This design was run with a modified .lib file in place of the original IHP SG13G2 PDK's. Gate delays, capacitances and power were changed (see the excerpt below), so these are not the results of the original IHP SG13G2. The PDK's .lef, .gds and wire RC files are unchanged.

`src/rtl/cmac_tx_axis_arbiter.sv`:
```
// Packet-level round-robin arbiter: two 512-bit AXI4-Stream sources onto the CMAC TX port.
// Whole packets only, with runaway-packet truncation and per-source statistics.
module cmac_tx_axis_arbiter #(
    parameter int MAX_BEATS = 256,
    parameter int CNT_W     = 32
) (
    input  logic             aclk,
    input  logic             aresetn,
    input  logic             tx_enable,

    input  logic [511:0]     s0_axis_tdata,
    input  logic [63:0]      s0_axis_tkeep,
    input  logic             s0_axis_tvalid,
    input  logic             s0_axis_tlast,
    input  logic             s0_axis_tuser,
    output logic             s0_axis_tready,

    input  logic [511:0]     s1_axis_tdata,
    input  logic [63:0]      s1_axis_tkeep,
    input  logic             s1_axis_tvalid,
    input  logic             s1_axis_tlast,
    input  logic             s1_axis_tuser,
    output logic             s1_axis_tready,

    output logic [511:0]     m_axis_tdata,
    output logic [63:0]      m_axis_tkeep,
    output logic             m_axis_tvalid,
    output logic             m_axis_tlast,
    output logic             m_axis_tuser,
    input  logic             m_axis_tready,

    output logic [1:0]       grant,
    output logic [CNT_W-1:0] pkt_cnt0,
    output logic [CNT_W-1:0] pkt_cnt1,
    output logic [15:0]      trunc_cnt
);

    typedef enum logic [2:0] {
        S_IDLE,
        S_GNT0,
        S_GNT1,
        S_DRAIN0,
        S_DRAIN1
    } state_t;

    localparam logic [15:0] LAST_BEAT = 16'(MAX_BEATS - 1);

    state_t           r_state;
    state_t           w_next;
    logic             r_last_owner;
    logic [15:0]      r_beat_cnt;
    logic [CNT_W-1:0] r_pkt_cnt0;
    logic [CNT_W-1:0] r_pkt_cnt1;
    logic [15:0]      r_trunc_cnt;

    logic             w_own1;
    logic             w_gnt;
    logic             w_drain;
    logic [511:0]     w_sd;
    logic [63:0]      w_sk;
    logic             w_sv;
    logic             w_sl;
    logic             w_su;
    logic             w_at_limit;
    logic             w_hs;

    // Mux of the owning source; only meaningful while granted or draining.
    always_comb begin
        w_own1     = (r_state == S_GNT1) || (r_state == S_DRAIN1);
        w_gnt      = (r_state == S_GNT0) || (r_state == S_GNT1);
        w_drain    = (r_state == S_DRAIN0) || (r_state == S_DRAIN1);
        w_sd       = w_own1 ? s1_axis_tdata  : s0_axis_tdata;
        w_sk       = w_own1 ? s1_axis_tkeep  : s0_axis_tkeep;
        w_sv       = w_own1 ? s1_axis_tvalid : s0_axis_tvalid;
        w_sl       = w_own1 ? s1_axis_tlast  : s0_axis_tlast;
        w_su       = w_own1 ? s1_axis_tuser  : s0_axis_tuser;
        w_at_limit = w_gnt && !w_sl && (r_beat_cnt == LAST_BEAT);
        w_hs       = w_gnt && w_sv && m_axis_tready;
    end

    always_comb begin
        m_axis_tdata   = '0;
        m_axis_tkeep   = '0;
        m_axis_tvalid  = 1'b0;
        m_axis_tlast   = 1'b0;
        m_axis_tuser   = 1'b0;
        s0_axis_tready = 1'b0;
        s1_axis_tready = 1'b0;
        w_next         = r_state;

        if (w_gnt) begin
            m_axis_tdata  = w_sd;
            m_axis_tkeep  = w_sk;
            m_axis_tvalid = w_sv;
            // Forced end-of-packet, flagged as errored so the MAC aborts the frame.
            m_axis_tlast  = w_sl || w_at_limit;
            m_axis_tuser  = w_su || w_at_limit;
        end

        s0_axis_tready = ((r_state == S_GNT0) && m_axis_tready) || (r_state == S_DRAIN0);
        s1_axis_tready = ((r_state == S_GNT1) && m_axis_tready) || (r_state == S_DRAIN1);

        case (r_state)
            S_IDLE: begin
                if (tx_enable) begin
                    if (s0_axis_tvalid && s1_axis_tvalid)
                        w_next = r_last_owner ? S_GNT0 : S_GNT1;
                    else if (s0_axis_tvalid)
                        w_next = S_GNT0;
                    else if (s1_axis_tvalid)
                        w_next = S_GNT1;
                end
            end
            S_GNT0, S_GNT1: begin
                if (w_hs && w_sl)
                    w_next = S_IDLE;
                else if (w_hs && w_at_limit)
                    w_next = w_own1 ? S_DRAIN1 : S_DRAIN0;
            end
            S_DRAIN0, S_DRAIN1: begin
                if (w_sv && w_sl)
                    w_next = S_IDLE;
            end
            default: w_next = S_IDLE;
        endcase
    end

    always_ff @(posedge aclk) begin
        if (!aresetn) begin
            r_state      <= S_IDLE;
            r_last_owner <= 1'b1;
            r_beat_cnt   <= '0;
            r_pkt_cnt0   <= '0;
            r_pkt_cnt1   <= '0;
            r_trunc_cnt  <= '0;
        end else begin
            r_state <= w_next;
            if (w_hs) begin
                if (w_sl) begin
                    r_beat_cnt   <= '0;
                    r_last_owner <= w_own1;
                    if (w_own1) r_pkt_cnt1 <= r_pkt_cnt1 + 1'b1;
                    else        r_pkt_cnt0 <= r_pkt_cnt0 + 1'b1;
                end else if (w_at_limit) begin
                    r_beat_cnt   <= '0;
                    r_last_owner <= w_own1;
                    if (r_trunc_cnt != 16'hFFFF) r_trunc_cnt <= r_trunc_cnt + 1'b1;
                end else begin
                    r_beat_cnt <= r_beat_cnt + 1'b1;
                end
            end
        end
    end

    assign grant     = {(r_state == S_GNT1) || (r_state == S_DRAIN1),
                        (r_state == S_GNT0) || (r_state == S_DRAIN0)};
    assign pkt_cnt0  = r_pkt_cnt0;
    assign pkt_cnt1  = r_pkt_cnt1;
    assign trunc_cnt = r_trunc_cnt;

endmodule

```
`config.mk`:
```
export PLATFORM = ihp-sg13g2
export DESIGN_NAME = cmac_tx_axis_arbiter
export DESIGN_NICKNAME = d
export VERILOG_FILES = /design/src/rtl/cmac_tx_axis_arbiter.sv
export SDC_FILE = /design/constraint.sdc
export NUM_CORES = 1
export LEC_CHECK = 0
export BUFFER_PORTS_ARGS = -buffer_cell sg13g2_buf_2
export CAP_MARGIN = 0
export CORE_AREA = 20 20 602 605
export DETAILED_ROUTE_END_ITERATION = 10
export DIE_AREA = 0 0 622 625
export LIB_FILES = /design/modified/sg13g2_stdcell_typ_1p20V_25C.lib
export PLACE_DENSITY = 0.32
export SYNTH_ARGS = -nofsm -noshare
export SYNTH_HDL_FRONTEND = slang
export SYNTH_SLANG_ARGS = --single-unit
```
`constraint.sdc`:
```
create_clock -name aclk -period 2.3 [get_ports aclk]
set_input_delay 0.46 -clock aclk [delete_from_list [all_inputs] [get_ports aclk]]
set_output_delay 0.46 -clock aclk [all_outputs]
set_load 0.03 [all_outputs]
```
`ihp-sg13g2_excerpts/config.mk`:
```
# From ihp-sg13g2/config.mk (excerpt)
# The design's config.mk overrides what is set with ?=.
export DONT_USE_CELLS += \
sg13g2_lgcp_1 \
sg13g2_sighold \
sg13g2_slgcp_1 \
sg13g2_dfrbp_2
export MIN_ROUTING_LAYER    ?= Metal2
export MAX_ROUTING_LAYER    ?= Metal5
```
`ihp-sg13g2_excerpts/tech.lef`:
```
# From ihp-sg13g2/lef/sg13g2_tech.lef (excerpt)
LAYER Metal1
  TYPE ROUTING ;
  DIRECTION HORIZONTAL ;
  PITCH 0.42 ;
  WIDTH 0.16 ;
END Metal1
LAYER Metal2
  TYPE ROUTING ;
  DIRECTION VERTICAL ;
  PITCH 0.48 ;
  WIDTH 0.20 ;
END Metal2
LAYER Metal3
  TYPE ROUTING ;
  DIRECTION HORIZONTAL ;
  PITCH 0.42 ;
  WIDTH 0.20 ;
END Metal3
LAYER Metal4
  TYPE ROUTING ;
  DIRECTION VERTICAL ;
  PITCH 0.48 ;
  WIDTH 0.20 ;
END Metal4
LAYER Metal5
  TYPE ROUTING ;
  DIRECTION HORIZONTAL ;
  PITCH 0.42 ;
  WIDTH 0.20 ;
END Metal5
# From ihp-sg13g2/lef/sg13g2_stdcell.lef (excerpt)
SITE CoreSite
  CLASS CORE ;
  SIZE 0.48 BY 3.78 ;
END CoreSite
```
`ihp-sg13g2_excerpts/setRC.tcl`:
```
# From ihp-sg13g2/setRC.tcl (excerpt)
# Resistance in kohm and capacitance in pF, per um of wire. Final timing uses extracted values instead.
set_layer_rc -layer Metal2 -resistance 2.53519E-03 -capacitance 1.69121E-04
set_layer_rc -layer Metal3 -resistance 1.54329E-03 -capacitance 1.82832E-04
set_layer_rc -layer Metal4 -resistance 6.31424E-04 -capacitance 1.66454E-04
set_layer_rc -layer Metal5 -resistance 6.84051E-04 -capacitance 8.57431E-05
set_wire_rc -signal -resistance 2.07259E-03 -capacitance 1.73072E-04
set_wire_rc -clock -resistance 2.48603E-03 -capacitance 1.44812E-04
```
`ihp-sg13g2_excerpts/modified/cells.lib`:
```
/* Modified .lib (not the original IHP SG13G2 values) */
/* An excerpt, not the whole library; the values are the modified ones that the flow read. It holds,
   for a selection of cell families, the type with the most total area after synthesis of the first
   run. It also covers part of the worst setup path after layout of the first run. Delay tables are
   given for some arcs of that path, cut to the rows and columns near its slews and loads. Of an
   arc's conditions, only those that set its delay on the path are kept. The other tables are
   samples, cut to their first index points. Everything else is left out. */
/* /design/modified/sg13g2_stdcell_typ_1p20V_25C.lib (modified) */
library (sg13g2_stdcell_typ_1p20V_25C) {
  delay_model : table_lookup;
  capacitive_load_unit (1,pf);
  leakage_power_unit : "1pW";
  time_unit : "1ns";
  voltage_unit : "1V";
  nom_voltage : 1.2;
  power_lut_template (POWER_7x7ds1) {
    variable_1 : input_transition_time;
    variable_2 : total_output_net_capacitance;
  }
  lu_table_template (TIMING_DELAY_7x7ds1) {
    variable_1 : input_net_transition;
    variable_2 : total_output_net_capacitance;
  }
  power_lut_template (passive_POWER_7x1ds1) {
    variable_1 : input_transition_time;
  }
  cell (sg13g2_a22oi_1) {
    area : 10.8486;
    cell_leakage_power : 137.476;
    pin (Y) {
      direction : "output";
      function : "!((A1*A2)+(B1*B2))";
      timing () {
        related_pin : "A1";
        timing_sense : negative_unate;
        timing_type : combinational;
        when : "(A2 * B1)";
        cell_rise (TIMING_DELAY_7x7ds1) {
          index_1 ("0.0186, 0.0966, 0.174");
          index_2 ("0.001, 0.0234, 0.039");
          values ( \
            "0.0913873, 0.313579, 0.466002", \
            "0.138627, 0.369867, 0.52292", \
            "0.166719, 0.416719, 0.571141" \
          );
        }
      }
      internal_power () {
        related_pin : "B2";
        rise_power (POWER_7x7ds1) {
          index_1 ("0.0186, 0.0966");
          index_2 ("0.001, 0.0234, 0.039");
          values ( \
            "0.00380291, 0.00416201, 0.00414468", \
            "0.00341375, 0.00382971, 0.0039185" \
          );
        }
      }
    }
    pin (A1) {
      direction : "input";
      capacitance : 0.00325879;
      rise_capacitance : 0.0032346;
      fall_capacitance : 0.00328298;
    }
    pin (A2) {
      direction : "input";
      capacitance : 0.00325047;
      rise_capacitance : 0.00330441;
      fall_capacitance : 0.00319655;
    }
    pin (B1) {
      direction : "input";
      capacitance : 0.00318976;
      rise_capacitance : 0.0033338;
      fall_capacitance : 0.00304573;
    }
    pin (B2) {
      direction : "input";
      capacitance : 0.00316616;
      rise_capacitance : 0.00323273;
      fall_capacitance : 0.0030996;
    }
  }
  cell (sg13g2_and2_1) {
    area : 9.072;
    cell_leakage_power : 75.6855;
    pin (X) {
      direction : "output";
      function : "(A*B)";
    }
    pin (A) {
      direction : "input";
      capacitance : 0.00231373;
      rise_capacitance : 0.00231538;
      fall_capacitance : 0.00231207;
    }
    pin (B) {
      direction : "input";
      capacitance : 0.00230787;
      rise_capacitance : 0.00235644;
      fall_capacitance : 0.00225929;
    }
  }
  cell (sg13g2_and2_2) {
    area : 10.8864;
    pin (X) {
      direction : "output";
      function : "(A*B)";
      timing () {
        related_pin : "B";
        timing_sense : positive_unate;
        timing_type : combinational;
        cell_fall (TIMING_DELAY_7x7ds1) {
          index_1 ("0.0186, 0.0966");
          index_2 ("0.001, 0.0468");
          values ( \
            "0.128135, 0.239374", \
            "0.196331, 0.309063" \
          );
        }
      }
    }
    pin (A) {
      direction : "input";
      capacitance : 0.00231016;
      rise_capacitance : 0.0023138;
      fall_capacitance : 0.00230651;
    }
    pin (B) {
      direction : "input";
      capacitance : 0.00232343;
      rise_capacitance : 0.00237638;
      fall_capacitance : 0.00227048;
    }
  }
  cell (sg13g2_buf_2) {
    area : 9.072;
    cell_leakage_power : 186.991;
    pin (X) {
      direction : "output";
      function : "A";
      timing () {
        related_pin : "A";
        timing_sense : positive_unate;
        timing_type : combinational;
        cell_rise (TIMING_DELAY_7x7ds1) {
          index_1 ("0.0186, 0.0966, 0.174");
          index_2 ("0.001, 0.0468, 0.078");
          values ( \
            "0.0863452, 0.194351, 0.261749", \
            "0.144003, 0.253673, 0.320998", \
            "0.181309, 0.293261, 0.360688" \
          );
        }
      }
    }
    pin (A) {
      direction : "input";
      capacitance : 0.00240972;
      rise_capacitance : 0.00244996;
      fall_capacitance : 0.00236948;
    }
  }
  cell (sg13g2_dfrbpq_1) {
    area : 48.9888;
    cell_leakage_power : 316.52;
    pin (Q) {
      direction : "output";
      function : "IQ";
    }
    pin (CLK) {
      direction : "input";
      capacitance : 0.00351749;
      rise_capacitance : 0.00377107;
      fall_capacitance : 0.00322165;
      internal_power () {
        rise_power (passive_POWER_7x1ds1) {
          index_1 ("0.0186, 0.0966");
          values ( \
            "0.0112677, 0.0108737" \
          );
        }
      }
    }
    pin (D) {
      direction : "input";
      capacitance : 0.00180292;
      rise_capacitance : 0.0017901;
      fall_capacitance : 0.00181574;
    }
    pin (RESET_B) {
      direction : "input";
      capacitance : 0.00646006;
      rise_capacitance : 0.00647267;
      fall_capacitance : 0.00644954;
    }
    ff (IQ,IQN) {
      clear : "RESET_B'";
      clocked_on : "CLK";
      next_state : "D";
    }
  }
  cell (sg13g2_dfrbpq_2) {
    area : 50.8032;
    pin (Q) {
      direction : "output";
      function : "IQ";
      timing () {
        related_pin : "CLK";
        timing_sense : non_unate;
        timing_type : rising_edge;
        cell_rise (TIMING_DELAY_7x7ds1) {
          index_1 ("0.0186, 0.0966");
          index_2 ("0.001, 0.0468");
          values ( \
            "0.214373, 0.306234", \
            "0.262436, 0.354285" \
          );
        }
      }
    }
    pin (CLK) {
      direction : "input";
      capacitance : 0.00352941;
      rise_capacitance : 0.00378342;
      fall_capacitance : 0.00323305;
    }
    pin (D) {
      direction : "input";
      capacitance : 0.00180757;
      rise_capacitance : 0.00179493;
      fall_capacitance : 0.00182021;
    }
    pin (RESET_B) {
      direction : "input";
      capacitance : 0.00651601;
      rise_capacitance : 0.00652917;
      fall_capacitance : 0.00650505;
    }
    ff (IQ,IQN) {
      clear : "RESET_B'";
      clocked_on : "CLK";
      next_state : "D";
    }
  }
  cell (sg13g2_inv_1) {
    area : 5.4432;
    cell_leakage_power : 48.5125;
    pin (Y) {
      direction : "output";
      function : "!(A)";
      timing () {
        related_pin : "A";
        timing_sense : negative_unate;
        timing_type : combinational;
        cell_fall (TIMING_DELAY_7x7ds1) {
          index_1 ("0.3294, 0.6408");
          index_2 ("0.001, 0.0234");
          values ( \
            "0.0985109, 0.312374", \
            "0.127152, 0.428262" \
          );
        }
      }
      internal_power () {
        related_pin : "A";
        rise_power (POWER_7x7ds1) {
          index_1 ("0.0186, 0.0966, 0.174");
          index_2 ("0.001, 0.0234, 0.039");
          values ( \
            "0.00113878, 0.0014644, 0.00145992", \
            "0.00113844, 0.00128314, 0.00134063", \
            "0.00127605, 0.00124136, 0.00127609" \
          );
        }
      }
    }
    pin (A) {
      direction : "input";
      capacitance : 0.00329757;
      rise_capacitance : 0.00335708;
      fall_capacitance : 0.00323807;
    }
  }
  cell (sg13g2_mux2_1) {
    area : 18.144;
    cell_leakage_power : 165.047;
    pin (X) {
      direction : "output";
      function : "(!S*A0)+(S*A1)";
      timing () {
        related_pin : "A0";
        timing_sense : positive_unate;
        timing_type : combinational;
        cell_rise (TIMING_DELAY_7x7ds1) {
          index_1 ("0.0186, 0.0966");
          index_2 ("0.001, 0.0234, 0.039");
          values ( \
            "0.0800954, 0.151691, 0.196694", \
            "0.1161, 0.188033, 0.233133" \
          );
        }
      }
    }
    pin (A0) {
      direction : "input";
      capacitance : 0.00297519;
      rise_capacitance : 0.00302062;
      fall_capacitance : 0.00292975;
    }
    pin (A1) {
      direction : "input";
      capacitance : 0.00308653;
      rise_capacitance : 0.00313178;
      fall_capacitance : 0.00304128;
    }
    pin (S) {
      direction : "input";
      capacitance : 0.00540383;
      rise_capacitance : 0.00545335;
      fall_capacitance : 0.00535431;
    }
  }
  cell (sg13g2_nand4_1) {
    area : 10.8864;
    cell_leakage_power : 46.7016;
    pin (Y) {
      direction : "output";
      function : "!(A*B*C*D)";
      timing () {
        related_pin : "A";
        timing_sense : negative_unate;
        timing_type : combinational;
        cell_rise (TIMING_DELAY_7x7ds1) {
          index_1 ("0.0186, 0.0966");
          index_2 ("0.001, 0.0234");
          values ( \
            "0.0452423, 0.150649", \
            "0.087192, 0.222437" \
          );
        }
      }
    }
    pin (A) {
      direction : "input";
      capacitance : 0.00310071;
      rise_capacitance : 0.00313467;
      fall_capacitance : 0.00306675;
    }
    pin (B) {
      direction : "input";
      capacitance : 0.00325117;
      rise_capacitance : 0.00335554;
      fall_capacitance : 0.00314679;
    }
    pin (C) {
      direction : "input";
      capacitance : 0.0032714;
      rise_capacitance : 0.00338949;
      fall_capacitance : 0.0031533;
    }
    pin (D) {
      direction : "input";
      capacitance : 0.00323929;
      rise_capacitance : 0.00337097;
      fall_capacitance : 0.00310761;
    }
  }
  cell (sg13g2_nor2_1) {
    area : 7.2576;
    cell_leakage_power : 45.6079;
    pin (Y) {
      direction : "output";
      function : "!(A+B)";
    }
    pin (A) {
      direction : "input";
      capacitance : 0.00383126;
      rise_capacitance : 0.00379535;
      fall_capacitance : 0.00386717;
    }
    pin (B) {
      direction : "input";
      capacitance : 0.00367802;
      rise_capacitance : 0.00377089;
      fall_capacitance : 0.00358513;
    }
  }
  cell (sg13g2_nor2_2) {
    area : 10.8864;
    pin (Y) {
      direction : "output";
      function : "!(A+B)";
      timing () {
        related_pin : "B";
        timing_sense : negative_unate;
        timing_type : combinational;
        cell_fall (TIMING_DELAY_7x7ds1) {
          index_1 ("0.0186, 0.0966, 0.174");
          index_2 ("0.001, 0.0234");
          values ( \
            "0.0274624, 0.0661785", \
            "0.0537003, 0.120999", \
            "0.0675287, 0.156881" \
          );
        }
      }
    }
    pin (A) {
      direction : "input";
      capacitance : 0.00731218;
      rise_capacitance : 0.00725458;
      fall_capacitance : 0.00736979;
    }
    pin (B) {
      direction : "input";
      capacitance : 0.00706144;
      rise_capacitance : 0.00724641;
      fall_capacitance : 0.00687646;
    }
  }
  cell (sg13g2_o21ai_1) {
    area : 9.072;
    cell_leakage_power : 74.7176;
    pin (Y) {
      direction : "output";
      function : "!((A1+A2)*B1)";
      timing () {
        related_pin : "A1";
        timing_sense : negative_unate;
        timing_type : combinational;
        cell_rise (TIMING_DELAY_7x7ds1) {
          index_1 ("0.0186, 0.0966, 0.174");
          index_2 ("0.001, 0.0234");
          values ( \
            "0.0935781, 0.313078", \
            "0.133488, 0.358445", \
            "0.159438, 0.397271" \
          );
        }
      }
    }
    pin (A1) {
      direction : "input";
      capacitance : 0.00333783;
      rise_capacitance : 0.00342954;
      fall_capacitance : 0.00324613;
    }
    pin (A2) {
      direction : "input";
      capacitance : 0.00330719;
      rise_capacitance : 0.00349226;
      fall_capacitance : 0.00312212;
    }
    pin (B1) {
      direction : "input";
      capacitance : 0.00317753;
      rise_capacitance : 0.00326662;
      fall_capacitance : 0.00308844;
    }
  }
  cell (sg13g2_or3_1) {
    area : 12.7008;
    cell_leakage_power : 132.896;
    pin (X) {
      direction : "output";
      function : "(A+B+C)";
      timing () {
        related_pin : "A";
        timing_sense : positive_unate;
        timing_type : combinational;
        cell_rise (TIMING_DELAY_7x7ds1) {
          index_1 ("0.0186, 0.0966");
          index_2 ("0.001, 0.0234, 0.039");
          values ( \
            "0.0716576, 0.146739, 0.195257", \
            "0.117041, 0.192559, 0.241033" \
          );
        }
      }
    }
    pin (A) {
      direction : "input";
      capacitance : 0.00280177;
      rise_capacitance : 0.00281319;
      fall_capacitance : 0.00279035;
    }
    pin (B) {
      direction : "input";
      capacitance : 0.00272984;
      rise_capacitance : 0.00276953;
      fall_capacitance : 0.00269015;
    }
    pin (C) {
      direction : "input";
      capacitance : 0.00259533;
      rise_capacitance : 0.00269934;
      fall_capacitance : 0.00249132;
    }
  }
  cell (sg13g2_tiehi) {
    area : 7.2576;
    cell_leakage_power : 36.001;
    pin (L_HI) {
      direction : "output";
      function : "1";
    }
  }
  cell (sg13g2_xor2_1) {
    area : 14.5152;
    cell_leakage_power : 197.754;
    pin (X) {
      direction : "output";
      function : "(A^B)";
      timing () {
        related_pin : "A";
        timing_sense : non_unate;
        timing_type : combinational;
        cell_rise (TIMING_DELAY_7x7ds1) {
          index_1 ("0.0186, 0.0966, 0.174");
          index_2 ("0.001, 0.0234");
          values ( \
            "0.0939619, 0.305067", \
            "0.139743, 0.358027", \
            "0.16776, 0.402608" \
          );
        }
      }
    }
    pin (A) {
      direction : "input";
      capacitance : 0.00563036;
      rise_capacitance : 0.00569738;
      fall_capacitance : 0.00556334;
    }
    pin (B) {
      direction : "input";
      capacitance : 0.0050329;
      rise_capacitance : 0.00511243;
      fall_capacitance : 0.00495336;
    }
  }
}
```
Results with the modified .lib:
# ---- Word-level counts from Yosys, hierarchy flattened
# Index checks and enable logic that the tools add are counted.
dict set report word_totals {
  register_bits 100
  latchBits 0
  ram_bits 0
  mem_bits_ro 0
  out_inout_bits 663
  word_cells 73
  n_memories 0
}
dict set report classes {
  addsub 4
  n_mul 0
  div_mod_pow 0
  magnitude_cmp 0
  n_eq_ne 10
  shifts 0
  n_mux 24
  bitwise 2
  reduce_logical 27
}
# op count
set ops {}
lappend ops {{$mux 512} 2}
lappend ops {{$mux 64} 2}
lappend ops {{$add 32x1->32 const B} 2}
lappend ops {{$add 16x1->16 const B} 2}
lappend ops {{$mux 16} 2}
lappend ops {{$mux 3} 8}
lappend ops {{$eq 16x8->1 const B} 1}
lappend ops {{$ne 16x16->1 const B} 1}
lappend ops {{$logic_and 1x1->1} 10}
lappend ops {{$pmux 3 s3} 1}
lappend ops {{$mux 1} 8}
lappend ops {{$reduce_and 4->1} 2}
lappend ops {{$logic_or 1x1->1} 7}
lappend ops {{$eq 3x2->1 const B} 2}
lappend ops {{$reduce_and 3->1} 2}
lappend ops {{$ne 2x2->1 const B} 2}
lappend ops {{$ne 4x4->1 const B} 1}
lappend ops {{$reduce_or 2->1} 2}
lappend ops {{$eq 3x1->1 const B} 1}
lappend ops {{$eq 3x3->1 const B} 1}
lappend ops {{$logic_not 3->1} 1}
lappend ops {{$ne 3x3->1 const B} 1}
lappend ops {{$mux 2} 1}
lappend ops {{$not 1->1} 2}
lappend ops {{other kinds (3)} 3}

# ---- Logic depth before layout (Yosys ltp)
# Gate-level depths: netlist of the first run.
dict set report logic_depth {
  depth_word 10
  depth_mapped 10
}

# ---- Worst setup path before layout of the first run
# OpenSTA, ideal clock, no wires.
dict set report synth_timing {
  kind {reg-to-reg}
  from {register r_pkt_cnt1[3], in the netlist pkt_cnt1[3]}
  to {register r_pkt_cnt1[31], in the netlist pkt_cnt1[31]}
  setup_ps 157
  arrival_ps 2265
  required_ps 2143
  path_slack_ps -122
  stages_incl_launch_ff 11
  cell_sequence {dfrbpq_1 > buf_4 > and3_1 > buf_4 > and4_1 > buf_4 > nand4_1 > buf_4 > buf_4 > nor3_1 > mux2_1}
}
dict set report synth_between {
  elab_chain_len 1
}
# item line_no
set synth_lines {}
lappend synth_lines {{from (decl)} 53} ;# logic [CNT_W-1:0] r_pkt_cnt1;
lappend synth_lines {{from (signal assigned)} 142} ;# if (w_own1) r_pkt_cnt1 <= r_pkt_cnt1 + 1'b1;
lappend synth_lines {{$add 32x1->32} 142}
# Every way passes these cells.
# A chain may end at the register's enable or synchronous reset.

# ---- Worst setup path in the final report of the first run
dict set report layout_timing {
  from {register r_state[2]}
  to {output m_axis_tdata[394]}
}
dict set report layout_between {
  elab_chain_len 4
  elab_cells_between_ends 7
  cone_classes {eq/ne: 3; mux: 2; reduce/logical: 2}
}
# item line_no
set layout_lines {}
lappend layout_lines {{from (decl)} 48} ;# state_t r_state;
lappend layout_lines {{from (signal assigned)} 137} ;# r_state <= w_next;
lappend layout_lines {{$eq 3x2->1 / $eq 3x3->1 (equally long branches)} {69, 70}}
lappend layout_lines {{$logic_or 1x1->1} 69} ;# w_own1 = (r_state == S_GNT1) || (r_state == S_DRAIN1);
lappend layout_lines {{$mux 512} 72} ;# w_sd = w_own1 ? s1_axis_tdata : s0_axis_tdata;
lappend layout_lines {{$mux 512 (*)} 91} ;# if (w_gnt) begin
lappend layout_lines {{to (decl)} 25} ;# output logic [511:0] m_axis_tdata,
# Every way passes the cells marked *; elsewhere a longest branch is shown, timed or not.

# ---- The excerpt's cells in the synthesized netlist of the first run
# cell_type count total_area_um2
set synth_cell_usage {}
lappend synth_cell_usage {a22oi_1 581 6303.0}
lappend synth_cell_usage {dfrbpq_1 100 4898.9}
lappend synth_cell_usage {inv_1 603 3282.2}
lappend synth_cell_usage {buf_2 170 1542.2}
lappend synth_cell_usage {nor2_1 87 631.4}
lappend synth_cell_usage {xor2_1 31 450.0}
lappend synth_cell_usage {nand4_1 39 424.6}
lappend synth_cell_usage {mux2_1 18 326.6}
lappend synth_cell_usage {o21ai_1 34 308.4}
lappend synth_cell_usage {or3_1 21 266.7}
lappend synth_cell_usage {and2_1 26 235.9}
lappend synth_cell_usage {nor2_2 1 10.9}
lappend synth_cell_usage {tiehi 1 7.3}
lappend synth_cell_usage {{other types (21)} 307 3178.8}
lappend synth_cell_usage {total 2019 21867.0}

# ---- Worst setup path after layout of the first run, arc by arc
# Loads are pin plus wire capacitance. Wire resistance can move a delay away from a plain table lookup.
dict set report layout_launch {
  kind {reg-to-output}
  launch_clock_arrival_ns 0.3572
}
# cell_type arc edges input_wire_delay_ns input_slew_ns fanout output_load_pF arc_delay_ns t_out_ns
set layout_path_arcs {}
lappend layout_path_arcs {dfrbpq_2 {CLK -> Q} {rise -> rise} 0.0000 0.0470 3 0.0125 0.2548 0.6119}
lappend layout_path_arcs {buf_2 {A -> X} {rise -> rise} 0.0002 0.0499 1 0.0081 0.1263 0.7384}
lappend layout_path_arcs {nor2_2 {B -> Y} {rise -> fall} 0.0000 0.0448 2 0.0062 0.0476 0.7860}
lappend layout_path_arcs {and2_2 {B -> X} {fall -> fall} 0.0000 0.0395 2 0.0407 0.2425 1.0286}
lappend layout_path_arcs {buf_16 {A -> X} {fall -> fall} 0.0009 0.1336 8 0.1900 0.2188 1.2483}
lappend layout_path_arcs {buf_16 {A -> X} {fall -> fall} 0.0085 0.0863 8 0.1265 0.1777 1.4345}
lappend layout_path_arcs {buf_16 {A -> X} {fall -> fall} 0.0013 0.0624 5 0.0532 0.1434 1.5793}
lappend layout_path_arcs {buf_16 {A -> X} {fall -> fall} 0.0011 0.0412 2 0.0249 0.1203 1.7007}
lappend layout_path_arcs {buf_16 {A -> X} {fall -> fall} 0.0001 0.0328 6 0.0374 0.1174 1.8182}
lappend layout_path_arcs {a22oi_1 {A1 -> Y} {fall -> rise} 0.0011 0.0357 1 0.0304 0.3938 2.2131}
lappend layout_path_arcs {inv_1 {A -> Y} {rise -> fall} 0.0015 0.4792 1 0.0104 0.2196 2.4341}
lappend layout_path_arcs {buf_8 {A -> X} {fall -> fall} 0.0001 0.1713 1 0.0594 0.2231 2.6573}
dict set report layout_capture {
  arrival_ns 2.6608
  required_ns 1.8400
  path_slack_ns -0.8208
}

Results with the modified .lib:
==> flow_metrics.py, run 1 <==
metrics = {
    "detailed_routing": {
        "drc": 0,
        "wl_um": 371400,
        "first_pass_iters": 5,
        "vias": 25986,
        "ant_nets": 0,
        "drtIter0Drc": 2438,
        "via_per_inst": 5.981,
        "wl_per_cell_um": 85.48,
    },
    "min_path": {
        "hp-start": "pkt_cnt0[31]$_SDFFE_PN0P_",
        "min_path_type": "reg -> reg",
    },
    "worst_setup_path": {
        "cp_common_cell": "buf_16",
        "cp-start-kind": "flip-flop",
        "worstPathRequired_ns": 1.84,
        "crit_slowest_cell": "a22oi_1",
        "cp_max_fo": 8,
        "crit_chain": "buf_2, nor2_2, and2_2, buf_16, buf_16, buf_16, buf_16, buf_16, a22oi_1, inv_1, buf_8",
        "max_stage_delay_ns": 0.39,
        "worstSetupEndpointType": "primary output",
        "startpoint": "r_state[2]$_SDFFE_PN0P_",
        "critPathKind": "reg -> out",
        "worstReg2RegStart": "r_state[2]$_SDFFE_PN0P_",
        "crit_arrival_ns": 2.66,
    },
    "place": {
        "place_congestion": 0.8092,
        "io_buffers": 1824,
        "dp_slack_ns": -1.100,
        "placedCellCount": 4251,
        "hpwl_um": 354900,
        "dpl_cell_area_um2": 45160,
    },
    "synth": {
        "synth_compound_area_frac": 0.3200,
        "synth_ff_type": "dfrbpq_1",
        "synth_area_leaders": "a22oi_1, dfrbpq_1, inv_1",
        "synthTopCellsByCount": "inv_1, a22oi_1, buf_2, dfrbpq_1, nor2_1",
        "synth_area_um2": 21890,
        "synth_xor_area_frac": 0.03717,
        "ys_warn_count": 1,
        "ys_types": 34,
        "yosysTopAreaCellShare": 0.2882,
        "synth_cells": 2019,
        "syn_area_per_cell_um2": 10.84,
        "ys_ff_latch": 100,
        "synth_comb_area_leader": "compound AO/OA/AOI/OAI gates",
        "yosys.area_share.simple": 0.1428,
        "seq_area_frac_synth": 0.2240,
        "yosys_area_um2": 21870,
        "synth_mux_area_frac": 0.01494,
        "synth_top_area_cell": "a22oi_1",
        "synth.most_common_cell": "inv_1",
    },
    "final_layout": {
        "drive_above_1_share": 0.5464,
        "syn2layout_area_growth_pct": 151.2,
        "n_fill_cell": 25354,
        "layout.cells.non_filler": 4345,
        "multiInputGateArea_um2": 11310,
        "stdcell_area_um2": 54990,
        "nets": 5459,
        "seq_area_um2": 4910,
        "final_util": 0.1624,
    },
    "clock_tree": {
        "clk_pin_slew_ns": 0.05,
        "cts_tree": "done",
        "clock-sinks": 100,
        "cts_max_level": 4,
        "root_buffer": "buf_16",
        "clock_latency_ns": 0.36,
        "ctsLongestPathBuffers": 2,
        "cts_made_buffers": 17,
    },
    "pwr": {
        "p_clk_frac": 0.061,
        "total_power_mw": 26.91,
        "p_int_mw": 12.89,
        "p_sw_mw": 14.00,
        "power_leakage_nw": 11690,
        "switching_share": 0.5203,
        "ir_drop_uv": 7185,
        "powerDensity_nw_per_um2": 489.3,
        "pwr-share-seq": 0.091,
        "power_frac_comb": 0.848,
    },
    "timing": {
        "relSlewSlack": 0.7715,
        "fin_hold_ws_ns": 0.4816,
        "final.setup.tns_ns": -313.70,
        "drv_fanout": 1,
        "hold_viol_final": 0,
        "setup_viol": 647,
        "fin_skew_ns": 0.008466,
        "tightest_slew_ns": 0.5731,
        "min_period_ns": 3.121,
        "max_freq_mhz": 320.4,
        "worst_slack_ns": -0.8208,
        "slew_viol_final": 0,
        "rsz0062_at_grt": "yes",
        "timing.final.crit_share": 1.357,
    },
    "grt": {
        "first_global_vias": 25598,
        "grtUsageTotal": 0.1175,
        "grt_overflow": 0,
        "antenna_found_initial": 164,
        "grt_start_max_net_pins": 17,
        "grt_pass1_wl_um": 428800,
    },
    "die": {
        "die_w_um": 622,
        "ios": 1825,
        "start_util": 0.06464,
        "die_area_um2": 388800,
        "taps": 0,
        "die_y_um": 625,
        "core_area_um2": 338700,
        "rows": 154,
    },
    "status": {
        "violations": "fanout limit, setup timing",
        "status": "finished with violations",
    },
    "job": {
        "drv_cap": 0,
    },
}
[cell families (layout without fill, tap and decap cells)]
| kind of cell | after synthesis | after routing |
|---|---|---|
| other | 1 | 135 |
| multiplexers | 18 | 18 |
| buffers and inverters | 866 | 3058 |
| flip-flops | 100 | 100 |
| AO/OA/AOI/OAI | 654 | 654 |
| XOR/XNOR | 56 | 56 |
| AND/OR/NAND/NOR | 324 | 324 |
[state kept, by name, indices dropped and copies added, names as in the netlist]
| register | count |
|---|---|
| pkt_cnt0 | 32 |
| pkt_cnt1 | 32 |
| r_beat_cnt | 16 |
| trunc_cnt | 16 |
| r_state | 3 |
| r_last_owner | 1 |
[layout make-up]
| class | instances | area share |
|---|---|---|
| antenna | 35 | 0.003465 |
| clock buffer | 32 | 0.01759 |
| sequential | 100 | 0.08929 |
| multi-input combinational | 1052 | 0.2056 |
| tie | 100 | 0.01320 |
| inverter | 603 | 0.06530 |
| timing repair buffer | 2423 | 0.6055 |
[critical path: cells and delay by family (launching register included)]
kind	cells	cell delay (ns)
buf+inv	8	1.35
flops	1	0.25
simple gates	2	0.29
compound gates	1	0.39
[final timing paths]
kind	endpoint	slack, ns	depth (start not counted)
worst max-delay path	m_axis_tdata[394]	-0.82	11
worst min-delay path	pkt_cnt0[31]$_SDFFE_PN0P_	0.48	2
worst max register to register	pkt_cnt0[27]$_SDFFE_PN0P_	-0.37	10
worst min register to register	pkt_cnt0[31]$_SDFFE_PN0P_	0.48	2
[power groups by stage]
stage | Sequential, mW | Clock, mW | Combinational [mW]
global route | 2.45 | 1.74 | 23.9
global placement | 2.48 | 0 | 18.5
finish | 2.45 | 1.64 | 22.8
floorplan | 2.48 | 0 | 7.49
CTS | 2.45 | 1.68 | 20.6
detailed placement | 2.48 | 0 | 18.4
[layout by cell type, fill, tap and decap left out, drive strengths merged]
master and instances:
a21oi 32, nand2 27, a21o 3, nor4 13, nand3b 6, mux2 18, a221oi 4, inv 603
nor2b 5, antennanp 35, o21ai 34, nand4 39, xor2 31, or3 22, tiehi 100, and4 14
nor3 18, nand3 36, dfrbpq 100, xnor2 25, a22oi 581, buf 2455, or2 5, and2 26
nand2b 5, and3 13, nor2 88, or4 7
[repair_timing]
action	CTS	global route
setup buffers	31	38
endpoints found under the setup margin	649	672
hold buffers	0	0
resized for setup	534	569
pin swaps	146	211
[routing by layer]
| layer | wire length, um | GRT usage |
|---|---|---|
| Metal3 | 170500 | 0.1979 |
| Metal2 | 175600 | 0.2618 |
| Metal4 | 21350 | 0.01392 |
| Metal5 | 3950 | 0.003025 |
(Power assumes the default switching activity.)
==> run 2, diff against run 1 <==
--- a/config.mk
+++ b/config.mk
@@ -8,10 +8,12 @@
 export BUFFER_PORTS_ARGS = -buffer_cell sg13g2_buf_2
 export CAP_MARGIN = 0
 export CORE_AREA = 20 20 602 605
+export CTS_BUF_LIST = sg13g2_buf_16
 export DETAILED_ROUTE_END_ITERATION = 10
 export DIE_AREA = 0 0 622 625
 export LIB_FILES = /design/modified/sg13g2_stdcell_typ_1p20V_25C.lib
 export PLACE_DENSITY = 0.32
+export REMOVE_ABC_BUFFERS = 1
 export SYNTH_ARGS = -nofsm -noshare
 export SYNTH_HDL_FRONTEND = slang
 export SYNTH_SLANG_ARGS = --single-unit
Results with the modified .lib:
==> run 2 against run 1 <==
Sequential power about the same. Setup slack better by 0.11 ns. Highest routed layer unchanged. Cell area is 0.18% lower. The flow still finishes with violations (fanout limit, setup timing). Flip-flop and latch count did not move. Die area unchanged. Core utilization barely moved. Critical path depth decreased by 2. Cell count is 0.71% lower. Power decreased by 6.0%.
==> flow_metrics.py, run 2 (synthesized netlist as in run 1, its figures left out) <==
metrics = {
    "status": {
        "status": "finished with violations",
        "violations": "fanout limit, setup timing",
    },
    "place": {
        "io_buffers": 1824,
        "place_congestion": 0.7663,
        "dpl_cell_area_um2": 43060,
        "hpwl_um": 324800,
    },
    "final_layout": {
        "syn2layout_area_growth_pct": 150.7,
        "n_fill_cell": 25319,
        "mostFrequentLayoutCell": "buf_2",
        "nets": 5428,
        "final_cell_mix": "buf_2, a22oi_1, inv_1",
        "stdcell_area_um2": 54880,
        "drive_above_1_share": 0.5304,
    },
    "timing": {
        "hold_viol_final": 0,
        "slew_viol_final": 0,
        "fin_hold_ws_ns": 0.4865,
        "drv_fanout": 1,
        "min_period_ns": 3.012,
        "rsz0062_at_grt": "yes",
        "max_freq_mhz": 332.0,
        "worst_slack_ns": -0.7116,
        "fin_skew_ns": 0.01030,
        "setup_viol": 643,
        "timing.final.crit_share": 1.309,
        "relSlewSlack": 0.7179,
        "tightest_slew_ns": 0.7074,
    },
    "worst_setup_path": {
        "cp-start-kind": "flip-flop",
        "cp_common_cell": "buf_16",
        "worstSetupEndpointType": "primary output",
        "crit_arrival_ns": 2.55,
        "crit_slowest_cell": "a22oi_1",
        "worstPathRequired_ns": 1.84,
        "r2r_slack_ns": -0.43,
        "max_stage_delay_ns": 0.57,
        "cp_max_fo": 7,
        "crit_chain": "nor2_2, and2_2, buf_16, buf_16, buf_16, buf_16, a22oi_1, inv_1, buf_8",
        "critPathKind": "reg -> out",
    },
    "detailed_routing": {
        "wl_per_cell_um": 79.47,
        "vias": 25114,
        "drtIter0Drc": 1953,
        "drc": 0,
        "wl_um": 342800,
        "first_pass_iters": 5,
        "via_per_inst": 5.822,
        "ant_nets": 0,
    },
    "die": {
        "die_w_um": 622,
        "core_area_um2": 338700,
        "taps": 0,
        "die_area_um2": 388800,
        "die_y_um": 625,
        "ios": 1825,
        "rows": 154,
        "start_util": 0.06464,
    },
    "clock_tree": {
        "ctsLongestPathBuffers": 2,
        "cts_max_level": 4,
        "root_buffer": "buf_16",
        "cts_tree": "done",
        "clk_pin_slew_ns": 0.05,
        "clock_latency_ns": 0.37,
        "clock-sinks": 100,
        "cts_made_buffers": 17,
    },
    "job": {
        "drv_cap": 0,
    },
    "pwr": {
        "power_leakage_nw": 11710,
        "ir_drop_uv": 17100,
        "powerDensity_nw_per_um2": 461.0,
    },
    "grt": {
        "grt_start_max_net_pins": 17,
        "antenna_found_initial": 204,
        "first_global_vias": 25135,
        "grt_overflow": 0,
        "grtUsageTotal": 0.1084,
        "grt_pass1_wl_um": 397400,
    },
    "min_path": {
        "min_path_type": "reg -> reg",
    },
}
run 2: stage by stage:
stage          setup WS (ns)  utilization  setup TNS, ns  total power, mW  instances
2_1_floorplan         -17.14            -       -9901.98            6.850       1855
3_3_place_gp         -0.7638       0.1270        -194.82            18.36       4158
3_5_place_dp         -0.7688       0.1272        -185.90            18.37       4163
4_1_cts              -0.7839       0.1483        -358.81            23.19       4225
5_1_grt              -0.8938       0.1620        -427.91            26.46       4310
6_report             -0.7116       0.1621        -268.59            25.30       4314
run 2: metal layers:
layer	track usage	routed length [um]	vias up
Metal4	0.007119	12800	402
Metal5	0.006861	5487	-
Metal1	-	-	11307
Metal2	0.2111	144400	12069
Metal3	0.2074	180100	1336
run 2: worst paths after layout:
| check | to | startpoint | cells past startpoint |
|---|---|---|---|
| worst min-delay path | pkt_cnt1[31]$_SDFFE_PN0P_ | pkt_cnt1[31]$_SDFFE_PN0P_ | 2 |
| worst max-delay path | m_axis_tdata[207] | r_state[0]$_SDFFE_PN0P_ | 9 |
| worst min register to register | pkt_cnt1[31]$_SDFFE_PN0P_ | pkt_cnt1[31]$_SDFFE_PN0P_ | 2 |
| worst max register to register | r_beat_cnt[15]$_SDFFE_PN0P_ | r_state[0]$_SDFFE_PN0P_ | 10 |
run 2: layout make-up:
class	instances	area (um^2)	share of cell area
Clock inverter	12	65.32	0.001190
Tie cell	100	725.8	0.01322
Sequential cell	100	4903	0.08933
Multi-Input combinational cell	1052	11320	0.2062
Clock buffer	17	771.1	0.01405
Inverter	603	3433	0.06255
Antenna cell	38	206.8	0.003769
Timing Repair Buffer	2392	33460	0.6097
run 2: repair_timing:
item                       4_1_cts  5_1_grt
pin swaps                      167      189
setup buffers                   64       95
hold buffers                     0        0
setup endpoints to repair      668      682
gates resized for setup        744      531
run 2: critical path: cells and delay by family (launching register included):
family	cells	cell delay, ns
AO/OA/AOI/OAI	1	0.57
buffers and inverters	6	1.05
flip-flops	1	0.27
AND/OR/NAND/NOR	2	0.27
run 2: where the power goes:
| group | total (mW) | switching, mW | internal (mW) |
|---|---|---|---|
| Combinational | 21.4 | 11.8 | 9.56 |
| Clock | 1.49 | 0.639 | 0.838 |
| Sequential | 2.45 | 0.0178 | 2.43 |
| Total | 25.3 | 12.5 | 12.8 |
==> run 3, diff against run 2 <==
--- a/config.mk
+++ b/config.mk
@@ -5,7 +5,7 @@
 export SDC_FILE = /design/constraint.sdc
 export NUM_CORES = 1
 export LEC_CHECK = 0
-export BUFFER_PORTS_ARGS = -buffer_cell sg13g2_buf_2
+export BUFFER_PORTS_ARGS = -buffer_cell sg13g2_buf_4
 export CAP_MARGIN = 0
 export CORE_AREA = 20 20 602 605
 export CTS_BUF_LIST = sg13g2_buf_16
@@ -14,6 +14,7 @@
 export LIB_FILES = /design/modified/sg13g2_stdcell_typ_1p20V_25C.lib
 export PLACE_DENSITY = 0.32
 export REMOVE_ABC_BUFFERS = 1
+export SETUP_SLACK_MARGIN = 0.3
 export SYNTH_ARGS = -nofsm -noshare
 export SYNTH_HDL_FRONTEND = slang
 export SYNTH_SLANG_ARGS = --single-unit
Results with the modified .lib:
==> run 3 against run 2 <==
The flow still finishes with violations (fanout limit, setup timing). Clock power about the same. Non-clock buffer count up 51. Clock skew about the same. Critical path type unchanged. Critical endpoint is now m_axis_tdata[152]. Largest cell class unchanged.
==> flow_metrics.py, run 3 (synthesized netlist as in run 1, its figures left out) <==
metrics = {
    "status": {
        "status": "finished with violations",
        "violations": "fanout limit, setup timing",
    },
    "min_path": {
        "hp-start": "aresetn",
        "min_path_cells": 3,
        "hold_end": "pkt_cnt0[5]$_SDFFE_PN0P_",
        "min_path_type": "in -> reg",
    },
    "worst_setup_path": {
        "worstPathRequired_ns": 1.84,
        "worstReg2RegStart": "r_state[0]$_SDFFE_PN0P_",
        "cp_max_fo": 8,
        "worstSetupEndpointType": "primary output",
        "r2r_slack_ns": -0.18,
        "cp_common_cell": "buf_4",
        "crit_arrival_ns": 2.54,
        "max_stage_delay_ns": 0.39,
        "r2r_end": "trunc_cnt[8]$_SDFFE_PN0P_",
        "cp-start-kind": "flip-flop",
        "crit_slowest_cell": "a22oi_1",
        "rr_worst_depth": 9,
        "critPathKind": "reg -> out",
        "crit_chain": "nor2_2, and2_2, buf_8, buf_16, buf_4, a22oi_1, buf_2, inv_1, buf_4",
    },
    "pwr": {
        "ir_drop_uv": 13130,
        "p_sw_mw": 12.77,
        "p_clk_frac": 0.057,
        "p_int_mw": 13.62,
        "switching_share": 0.4836,
        "power_leakage_nw": 11640,
        "pwr-share-seq": 0.093,
        "power_frac_comb": 0.850,
        "powerDensity_nw_per_um2": 420.3,
    },
    "timing": {
        "min_period_ns": 3.001,
        "drv_fanout": 2,
        "setup_viol": 628,
        "tightest_slew_ns": 0.5942,
        "fin_skew_ns": 0.01043,
        "max_freq_mhz": 333.2,
        "rsz0062_at_grt": "yes",
        "timing.final.crit_share": 1.305,
        "fin_hold_ws_ns": 0.4046,
        "slew_viol_final": 0,
        "worst_slack_ns": -0.7012,
        "relSlewSlack": 0.7630,
        "hold_viol_final": 0,
    },
    "final_layout": {
        "mostFrequentLayoutCell": "buf_4",
        "layout.cells.non_filler": 4331,
        "final_cell_mix": "buf_4, a22oi_1, inv_1",
        "drive_above_1_share": 0.5396,
        "syn2layout_area_growth_pct": 186.9,
        "nets": 5479,
    },
    "clock_tree": {
        "clock_latency_ns": 0.37,
        "root_buffer": "buf_16",
        "cts_max_level": 4,
        "ctsLongestPathBuffers": 2,
        "clock-sinks": 100,
        "cts_tree": "done",
        "cts_made_buffers": 17,
        "clk_pin_slew_ns": 0.05,
    },
    "die": {
        "die_w_um": 622,
        "die_area_um2": 388800,
        "die_y_um": 625,
        "ios": 1825,
        "core_area_um2": 338700,
        "rows": 154,
        "taps": 0,
        "start_util": 0.06464,
    },
    "detailed_routing": {
        "ant_nets": 0,
        "drtIter0Drc": 1744,
        "drc": 0,
        "via_per_inst": 5.694,
        "first_pass_iters": 5,
        "wl_per_cell_um": 81.33,
        "vias": 24659,
        "wl_um": 352200,
    },
    "grt": {
        "grt.metal4_usage": 0.003385,
        "busiest_layer": "Metal2",
        "antenna_found_initial": 113,
        "grt_start_max_net_pins": 17,
        "use_metal2": 0.2256,
        "metal3_usage": 0.2163,
        "grt_pass1_wl_um": 409900,
        "grtUsageTotal": 0.1120,
        "grt_overflow": 0,
        "first_global_vias": 25300,
    },
    "place": {
        "placedCellCount": 4201,
        "io_buffers": 1824,
        "place_congestion": 0.7382,
        "hpwl_um": 335700,
    },
    "job": {
        "drv_cap": 0,
    },
}
-- run 3: cell count changes in the layout (fill, tap and decap cells not counted), moves of 2 or more --
cell	delta
buf_2	-1392
buf_16	-24
inv_4	+2
antennanp	-34
buf_1	-5
buf_8	+51
inv_1	-14
inv_2	+11
buf_4	+1421
-- run 3: metrics by stage --
stage / instance area, um^2 / TNS [ns] / total power [mW] / worst slack [ns] / utilization
CTS: 58910 / -332.19 / 24.54 / -0.8073 / 0.1739
global route: 62800 / -409.42 / 27.63 / -0.8822 / 0.1854
global placement: 52390 / -219.67 / 19.98 / -0.6729 / 0.1547
finish: 62800 / -268.03 / 26.40 / -0.7012 / 0.1855
floorplan: 20190 / -9901.98 / 6.850 / -17.14 / -
detailed placement: 52430 / -209.24 / 19.97 / -0.8696 / 0.1548
-- run 3: final cells by class --
type,instances,area (um^2)
fillers,24760,275900
repair buffers,2443,41540
clock inverters,12,65.32
clock buffers,17,771.1
flip-flops and latches,100,4904
diodes,4,21.77
tie cells,100,725.8
multi-input cells,1052,11300
inverters,603,3476
-- run 3: worst max-delay path, delay by kind of cell (launching register included) --
kind            cells  cell delay, ns
simple gates        2            0.39
compound gates      1            0.39
flops               1            0.25
buf+inv             6            1.13
-- run 3: power groups by stage --
| stage | Combinational, mW | Clock (mW) | Sequential [mW] |
|---|---|---|---|
| after CTS | 20.5 | 1.55 | 2.45 |
| after detailed placement | 17.5 | 0 | 2.48 |
| after global routing | 23.6 | 1.62 | 2.45 |
| after global placement | 17.5 | 0 | 2.48 |
| final | 22.4 | 1.50 | 2.45 |
| after floorplan | 4.34 | 0 | 2.51 |
-- run 3: routing by layer --
layer   wire length [um]  up-vias
Metal2            155200    12085
Metal4              8099      264
Metal1                 -    11370
Metal5              3862        -
Metal3            185100      940
-- run 3: how the worst max path moves through the flow --
stage,startpoint,endpoint,slack [ns],cells past startpoint
after floorplan,r_state[2]$_SDFFE_PN0P_,m_axis_tdata[0],-17.14,4
after global placement,r_state[2]$_SDFFE_PN0P_,m_axis_tdata[486],-0.67,8
after detailed placement,r_state[2]$_SDFFE_PN0P_,m_axis_tkeep[13],-0.87,11
after CTS,r_state[0]$_SDFFE_PN0P_,m_axis_tdata[43],-0.81,9
after global routing,r_state[2]$_SDFFE_PN0P_,m_axis_tdata[123],-0.88,9
final,r_state[2]$_SDFFE_PN0P_,m_axis_tdata[152],-0.70,9
-- run 3: repair_timing --
action,4_1_cts,5_1_grt
pin swaps,165,172
hold buffers,0,0
setup endpoints to repair,673,681
setup buffers,50,47
resized for setup,572,362
